### src/rtl/sdfm_data_fifo.sv
// sdfm_data_fifo: circular buffer for sigma-delta filter results with level IRQ and sticky ovf/udf flags.
module sdfm_data_fifo #(
  parameter int DEPTH = 16,
  parameter int DW = 32,
  parameter int CW = $clog2(DEPTH) + 1
)(
  input  logic          SYSCLK,
  input  logic          SYSRST,
  input  logic [DW-1:0] filt_data_in,
  input  logic          filt_data_update,
  input  logic          reg_fifoen,
  input  logic [CW-1:0] reg_fifolvl,
  input  logic          fifo_clr,
  input  logic          flag_clr,
  input  logic          rd_en,
  output logic [DW-1:0] rd_data,
  output logic [CW-1:0] fifo_cnt,
  output logic          fifo_empty,
  output logic          fifo_full,
  output logic          fifo_ovf,
  output logic          fifo_udf,
  output logic          fifo_irq
);
  localparam int AW = $clog2(DEPTH);
  logic [DW-1:0] r_mem [DEPTH];
  logic [AW-1:0] r_wp, r_rp;
  logic [CW-1:0] r_cnt;
  logic [DW-1:0] r_rd;
  logic r_empty, r_full, r_ovf, r_udf, r_irq;
  logic w_wr, w_pop, w_acc, w_ovf_ev, w_udf_ev;
  logic [CW-1:0] w_cnt_nxt;
  assign w_wr = filt_data_update & reg_fifoen;
  assign w_pop = rd_en & ~r_empty;
  // a same-cycle pop frees the slot, so a full FIFO still accepts the write
  assign w_acc = w_wr & (~r_full | w_pop);
  assign w_ovf_ev = w_wr & ~w_acc & ~fifo_clr;
  assign w_udf_ev = rd_en & r_empty & ~fifo_clr;
  assign w_cnt_nxt = fifo_clr ? '0 : r_cnt + CW'(w_acc) - CW'(w_pop);
  always_ff @(posedge SYSCLK) begin
    if (SYSRST) begin
      r_wp <= '0;
      r_rp <= '0;
      r_cnt <= '0;
      r_rd <= '0;
      r_empty <= 1'b1;
      r_full <= 1'b0;
      r_ovf <= 1'b0;
      r_udf <= 1'b0;
      r_irq <= 1'b0;
    end else begin
      r_wp <= fifo_clr ? '0 : r_wp + AW'(w_acc);
      r_rp <= fifo_clr ? '0 : r_rp + AW'(w_pop);
      r_cnt <= w_cnt_nxt;
      r_empty <= w_cnt_nxt == '0;
      r_full <= w_cnt_nxt == CW'(DEPTH);
      r_irq <= (reg_fifolvl != '0) && (w_cnt_nxt >= reg_fifolvl);
      r_ovf <= w_ovf_ev | (r_ovf & ~flag_clr);
      r_udf <= w_udf_ev | (r_udf & ~flag_clr);
      if (w_pop && !fifo_clr) r_rd <= r_mem[r_rp];
    end
  end
  always_ff @(posedge SYSCLK)
    if (w_acc && !fifo_clr) r_mem[r_wp] <= filt_data_in;
  assign rd_data = r_rd;
  assign fifo_cnt = r_cnt;
  assign fifo_empty = r_empty;
  assign fifo_full = r_full;
  assign fifo_ovf = r_ovf;
  assign fifo_udf = r_udf;
  assign fifo_irq = r_irq;
endmodule

### config.mk
export PLATFORM = ihp-sg13g2
export DESIGN_NAME = sdfm_data_fifo
export DESIGN_NICKNAME = d
export VERILOG_FILES = /design/src/rtl/sdfm_data_fifo.sv
export SDC_FILE = /design/constraint.sdc
export NUM_CORES = 1
export LEC_CHECK = 0
export ABC_AREA = 1
export BUFFER_PORTS_ARGS = -buffer_cell sg13g2_buf_4
export CAP_MARGIN = 20
export CORE_MARGIN = 20
export CORE_UTILIZATION = 55
export DETAILED_ROUTE_END_ITERATION = 6
export MAX_ROUTING_LAYER = Metal4
export PLACE_DENSITY = 0.75
export SETUP_SLACK_MARGIN = 0.4
export SKIP_LAST_GASP = 1
export SYNTH_ARGS = -nofsm -noshare
export SYNTH_HDL_FRONTEND = slang
export SYNTH_SLANG_ARGS = --single-unit
export TNS_END_PERCENT = 50
### constraint.sdc
create_clock -name SYSCLK -period 1.96 [get_ports SYSCLK]
set_input_delay 0.196 -clock SYSCLK [delete_from_list [all_inputs] [get_ports SYSCLK]]
set_output_delay 0.196 -clock SYSCLK [all_outputs]
set_load 0.1 [all_outputs]
Word-level counts from Yosys, hierarchy flattened:

Memories as Yosys holds them, arrays and structs flattened. A register that Yosys moved wholly into a read port is not among the register bits.
Index checks and enable logic that the tools add are counted.

* register bits after elaboration: 18
* RAM bits: 512
* logic and storage cells: 42
* memories: 1

Memory list
* r_mem: depth 16, width 32, read ports 1, clocked after memory_dff 1, write ports 1, RTL line 25 `logic [DW-1:0] r_mem [DEPTH];`

* $add $sub $neg: 4
* order comparisons: 1
* equal/unequal tests: 1
* multiplexer cells: 3
* bitwise operators: 17
* reductions and logical operators: 7

Operators by type and width (number)
* 1-bit AND: 9
* 4-bit by 1-bit adder with 4-bit output: 2
* 5-bit by 1-bit adder with 5-bit output: 1
* 5-bit equality test, second input constant: 1
* 5-bit >= comparator: 1
* 5-bit zero test: 1
* 5-bit 2-to-1 mux: 1
* 1-bit inverter: 5
* 5-bit nonzero test: 1
* 5-bit by 1-bit subtractor with 5-bit output: 1
* 1-bit logical AND: 3
* 1-bit OR: 3
* 1-bit 2-to-1 mux: 2
* 2-bit OR reduction: 1
* 1-bit zero test: 1

Logic depth before layout (Yosys ltp):

Gate-level depths: netlist of the first run.

* word-level depth: 9
* gate-level depth with buffers: 16

Least setup slack after synthesis of the first run:

No wires, ideal clock.

* path kind: flip-flop to flip-flop
* start: register r_empty, in the netlist fifo_empty
* end: register r_empty, in the netlist fifo_empty
* library setup time: 0.122 ns
* data arrival time: 1.419 ns
* data required time: 1.838 ns
* setup slack: 0.419 ns
* stages on the path, launching flop included: 12
* period minus slack after synthesis: 1.541 ns
* cell sequence: dfrbpq_1 -> inv_1 -> nand2_2 -> nand3_1 -> nand2_2 -> nand3_1 -> nand2_2 -> nand2_2 -> nand3_1 -> buf_4 -> nand4_1 -> a21oi_2

* word-level cells in the longest chain between the ends: 8

Ends and longest elaborated chain
* start, declared: RTL line 29 `logic r_empty, r_full, r_ovf, r_udf, r_irq;`
* start signal, assigned: RTL line 45 `r_empty <= 1'b1;`
* start signal, assigned: RTL line 54 `r_empty <= w_cnt_nxt == '0;`
* 1-bit inverter (*): RTL line 33 `assign w_pop = rd_en & ~r_empty;`
* 1-bit AND (*): RTL line 33
* 1-bit OR: RTL line 35 `assign w_acc = w_wr & (~r_full | w_pop);`
* 1-bit AND: RTL line 35
* 5-bit by 1-bit adder with 5-bit output: RTL line 38 `assign w_cnt_nxt = fifo_clr ? '0 : r_cnt + CW'(w_acc) - CW'(w_pop);`
* 5-bit by 1-bit subtractor with 5-bit output (*): RTL line 38
* 5-bit 2-to-1 mux (*): RTL line 38
* 5-bit zero test (*): RTL line 54

Mark *: on every way between the ends. The rest lies on a longest branch, timed or not.
A chain may end at the register's enable or synchronous reset.

==> flow_summary_export.csv, run 1 <==
group,metric,value,unit
outcome,outcome,"finished with violations",
outcome,violations,"max-fanout violations",
synth,ys_seq_elements,562,
power,power.switching,4520,uW
synth,syn-instance-count,3075,
cts,insertion_delay,0.33,ns
cts,root_buffer,"buf_16",
sta,worstMarginPinSlew,0.364,ns
cts,holdBufCountCts,0,
die,dieArea,114000,sq um
critical_path,start_kind,"register",
sta,setup_viol,0,
sta,clock_skew,0.00987,ns
route,final_antenna_net_count,0,
layout,instances_no_fill,3993,
synth,synth_area,48900,sq um
critical_path,worst-setup-path-type,"register to register",
critical_path,crit_arrival,1.76,ns
power,clkPwrFrac,38.3,%
worst_hold_path,hold_class,"primary input to register",
sta,finalMaxSlewViolations,0,
cts,cts.clk_slew.worst_paths,0.03,ns
synth,synth_top_area_share,56.3,%
route,drt-pass1-iter-count,6,
grt,grt.total_usage,16.3,%
route,routed_wl,105000,um
power,p_seq_share,57.2,%
route,vias,23600,
placed_design,post-dp-hpwl,78300,um
route,metal4_length,5460,um
sta,period_share,80.0,%
synth,syn_avg_cell_area,15.9,sq um
cts,cts_sinks,562,
placed_design,routabilityCongestion,0.583,
worst_hold_path,worst_hold_path.num_cells,3,
die,die_y,338,um
layout,nets,4029,
power,ir_worst_vdd,23.4,mV
synth,yosysMostFrequentCell,"o21ai_1",
synth,synth.largest_area_cell,"dfrbpq_1",
synth,yosysUniqueCellTypes,30,
route,vias_per_cell,5.92,
die,coreArea,87700,sq um
synth,synthFlopType,"dfrbpq_1",
die,die_x,338,um
route,wl_metal3,46200,um
route,drt_iter0_markers,1351,
sta,hold_ws,0.0641,ns
sta,hold_viol,0,
sta,fmax,0.638,GHz
grt,grt_pass1_vias,23500,
route,wl_metal2,53400,um
cts,cts_tree,"built",
route,wl_per_cell,26.3,um
critical_path,end_kind,"register",
sta,slew-limit-headroom,85.5,%
grt,grt_overflow,0,
sta,drv_fanout,1,
layout,syn2layout_area_growth,22.5,%
critical_path,r2r_cells,11,
placed_design,io_buffers,85,
synth,synth-seq-area-share,56.3,%
die,taps,0,
placed_design,place_inst,3883,
synth,yosysWarningCount,1,
synth,netlist_top_cells_count,"o21ai_1, nand2_1, dfrbpq_1",
cts,h-tree-depth,4,
layout,drive_gt1_share,9.24,%
grt,grt_pass1_wl,162000,um
die,core.rowCount,78,
power,swShare,16.1,%
cts,max-clock-path-buffers,3,
synth,synthTopCellsByArea,"dfrbpq_1, o21ai_1, nand2_1",
die,pin_count,86,
power,intPower,23600,uW
critical_path,worstPathRequired,2.16,ns
power,combPwrFrac,4.5,%
sta,fin_crit,1.57,ns
cts,cts_buffers,88,
grt,antenna_found_initial,0,
sta,tns,0,ns
flow_run,cap_viol_max_count,0,
layout,diodes,0,
grt,grt_max_degree,17,
route,remaining_drc_errors,0,
power,p_leak,2.12,uW
sta,rsz0062_at_grt,"true",
layout,fin_util,68.3,%
power,power_density,469,nW/um^2
die,start_util,55.7,%
critical_path,critPathMaxFanout,8,
[path summary, 6_finish.rpt]
path,start,to,slack (ns)
worst min register to register,r_mem[7][24],r_mem[7][24],0.29
worst min-delay path,filt_data_in[3],r_mem[1][3],0.06
worst max register to register,r_rp[2],rd_data[12],0.39
worst max-delay path,r_rp[2],rd_data[12],0.39
[cells by family after synthesis]
family | after synthesis | share of synthesized area, %
compound gates | 1073 | 20.1
flops | 562 | 56.3
buf+inv | 503 | 8.13
mux | 13 | 0.482
other cells | 1 | 0.0148
xor+xnor | 1 | 0.0297
simple gates | 922 | 14.9
[power groups by stage]
stage | logic (uW) | clock network, uW | registers, uW
final | 1270 | 10800 | 16100
after global routing | 1400 | 11200 | 16100
after CTS | 1230 | 10800 | 16100
after detailed placement | 1220 | 0 | 16200
after global placement | 1190 | 0 | 16200
after floorplan | 701 | 0 | 16300
[final cells by class]
type                       instances  area, sq um
tie                              562         4080
sequential                       562        27500
fill                            4091        27800
multi-input combinational       2009        17400
inverter                         230         1260
clock buffer                      98         4450
timing repair buffer             532         5150
[per-stage QoR]
step / instance area, sq um / worst slack (ns) / power [uW]
floorplan: 53000 / 0.419 / 17000
global placement: 55000 / 0.242 / 17400
detailed placement: 55000 / 0.185 / 17400
CTS: 59600 / 0.323 / 28100
global route: 59900 / 0.308 / 28700
finish: 59900 / 0.392 / 28100
[cells in the final DEF (no fill, tap or decap), drive strengths merged, types with 3 or more instances in the layout]
master	instances
o21ai	794
a21o	19
mux2	13
nand3b	13
nand3	129
nand2	586
buf	630
dfrbpq	562
a22oi	5
a21oi	255
tiehi	562
nand2b	105
nand4	3
nor2	67
nor2b	5
inv	230
and2	4
nor3	9
[state kept, by name, indices dropped and copies added (netlist names)]
| name | cells |
|---|---|
| rd_data | 32 |
| r_rp | 4 |
| fifo_irq | 1 |
| fifo_full | 1 |
| fifo_ovf | 1 |
| fifo_udf | 1 |
| r_mem | 512 |
| fifo_empty | 1 |
| fifo_cnt | 5 |
| r_wp | 4 |
[worst max-delay path, stage by stage, from the launching register on]
cell and delay (ns):
dfrbpq_1 0.19, buf_4 0.12, buf_2 0.16, buf_1 0.16
buf_1 0.17, mux2_1 0.19, a22oi_1 0.08, a21oi_1 0.09
o21ai_1 0.06, a21oi_1 0.08, a21oi_1 0.09, nor2_1 0.04
[routing by layer]
layer	part of all wire [%]	vias to the layer above	GRT usage [%]
Metal5	0	-	-
Metal4	5.2	0	0.394
Metal3	44	802	18.9
Metal2	51	10900	28.8
Metal1	-	11900	-
[timing repair]
action | in CTS | in global routing
setup buffers | 5 | 7
gates cloned | 0 | 0
gates resized for setup | 25 | 78
endpoints found under the setup margin | 234 | 448
pin swaps | 0 | 3
No activity file was read; power rests on OpenSTA's default activity.
==> run 2, diff against run 1 <==
Clock period 1.96 ns to 1.65 ns, I/O delays scaled along.
==> flow_summary_export.csv, run 2 (synthesis results as in run 1) <==
group,metric,value,unit
layout,diodes,0,
outcome,violations,"max-fanout violations",
route,vias_per_cell,6.22,
cts,root_buffer,"buf_16",
sta,period_share,92.7,%
grt,grt_pass1_wl,163000,um
sta,worstMarginPinSlew,0.395,ns
sta,hold_viol,0,
critical_path,crit_arrival,1.73,ns
route,final_antenna_net_count,0,
route,vias,25500,
layout,largest_reg_flops,512,
layout,drive_gt1_share,15.5,%
sta,drv_fanout,1,
layout,final_common_cell,"o21ai_1",
die,taps,0,
layout,nets,4136,
critical_path,max_stage_delay,0.19,ns
placed_design,post-place-ws,0.0152,ns
route,wl_per_cell,29.5,um
grt,antenna_found_initial,0,
placed_design,routabilityCongestion,0.575,
die,start_util,55.7,%
outcome,outcome,"finished with violations",
power,p_leak,1.92,uW
power,clkPwrFrac,38.3,%
grt,grt_max_degree,17,
sta,setup_viol,0,
cts,cts.clk_slew.worst_paths,0.03,ns
sta,clock_skew,0.0160,ns
die,die_y,338,um
cts,cts_tree,"built",
sta,tns,0,ns
cts,cts_sinks,562,
critical_path,crit_family,"simple AND/OR/NAND/NOR gates",
grt,grt.total_usage,16.5,%
die,coreArea,87700,sq um
power,intPower,28200,uW
layout,fin_util,75.8,%
power,power.switching,5630,uW
route,drt_iter0_markers,1986,
route,routed_wl,121000,um
cts,h-tree-depth,4,
route,remaining_drc_errors,0,
die,core.rowCount,78,
die,dieArea,114000,sq um
critical_path,cp_num_buf_inv,5,
power,combPwrFrac,5.2,%
grt,grt_overflow,0,
sta,slew-limit-headroom,84.3,%
critical_path,crit_slowest_cell,"dfrbpq_2",
flow_run,cap_viol_max_count,0,
cts,cts_buffers,88,
cts,insertion_delay,0.34,ns
sta,fin_ws,0.121,ns
grt,grt_pass1_vias,23600,
critical_path,worstPathRequired,1.85,ns
worst_hold_path,hold_class,"primary input to register",
power,swShare,16.7,%
layout,syn2layout_area_growth,36.0,%
power,ir_worst_vdd,13.5,mV
critical_path,crit_chain,"inv_2 -> nand2_2 -> a21oi_2 -> buf_8 -> and3_1 -> and2_2 -> nand2_2 -> buf_8 -> buf_1 -> buf_16 -> o21ai_1",
sta,rsz0062_at_grt,"true",
critical_path,end_kind,"register",
layout,regMostFlops,"r_mem",
layout,instances_no_fill,4100,
placed_design,post-dp-hpwl,77000,um
sta,fmax,0.654,GHz
critical_path,start_kind,"register",
route,drt-pass1-iter-count,5,
critical_path,critPathMaxFanout,8,
placed_design,io_buffers,85,
placed_design,place_inst,3902,
power,p_seq_share,56.6,%
layout,layout_common_cells,"o21ai_1, tiehi, dfrbpq_1",
cts,max-clock-path-buffers,3,
sta,fin_crit,1.53,ns
die,pin_count,86,
sta,finalMaxSlewViolations,0,
critical_path,worst-setup-path-type,"register to register",
sta,hold_ws,0.0603,ns
power,power_density,508,nW/um^2
die,die_x,338,um
==> run 2: cell count changes in the layout (fill, tap and decap cells not counted), sizes merged <==
| cell | previous run | this run |
|---|---|---|
| dlygate4sd3 | 0 | 12 |
| buf | 630 | 725 |
==> run 2: cell type report <==
type                       count  area (sq um)
timing repair buffer         639         11300
multi-input combinational   2009         17800
sequential                   562         27500
clock buffer                  98          4450
fill                        3400         21200
inverter                     230          1300
tie                          562          4080
==> run 2: worst reg2reg max path: stages (launching register included) <==
cell	delay (ns)
dfrbpq_2	0.19
inv_2	0.03
nand2_2	0.06
a21oi_2	0.09
buf_8	0.11
and3_1	0.15
and2_2	0.17
nand2_2	0.13
buf_8	0.14
buf_1	0.12
buf_16	0.10
o21ai_1	0.11
==> run 2: timing repair <==
action	in CTS	in global routing
gates resized for setup	284	456
setup endpoints to repair	547	552
setup buffers	33	55
pin swaps	13	45
hold buffers	2	10
endpoints found under the hold margin	3	11
==> run 2: final timing paths <==
path	startpoint	end	slack, ns	cells after the start
setup / recovery	fifo_empty	r_mem[4][24]	0.12	11
hold reg to reg	r_mem[3][8]	r_mem[3][8]	0.28	2
setup reg to reg	fifo_empty	r_mem[4][24]	0.12	11
hold / removal	filt_data_in[19]	r_mem[12][19]	0.06	3
==> run 2: routing by layer <==
| layer | GRT usage, % | wire length [um] |
|---|---|---|
| Metal4 | 0.517 | 10600 |
| Metal2 | 30.1 | 63000 |
| Metal3 | 18.4 | 47300 |
| Metal5 | - | 0 |
==> run 2: per-stage QoR <==
step	power (uW)	area, sq um
after CTS	33400	61900
after detailed placement	20700	55300
after floorplan	20200	53000
final	33800	66500
after global routing	34400	66500
after global placement	20700	55300
==> run 2: power groups by stage <==
| stage | Sequential (uW) | Combinational [uW] | Clock [uW] |
|---|---|---|---|
| 2_1_floorplan | 19400 | 833 | 0 |
| 3_3_place_gp | 19200 | 1430 | 0 |
| 3_5_place_dp | 19200 | 1470 | 0 |
| 4_1_cts | 19100 | 1530 | 12800 |
| 5_1_grt | 19100 | 1900 | 13400 |
| 6_report | 19100 | 1750 | 12900 |
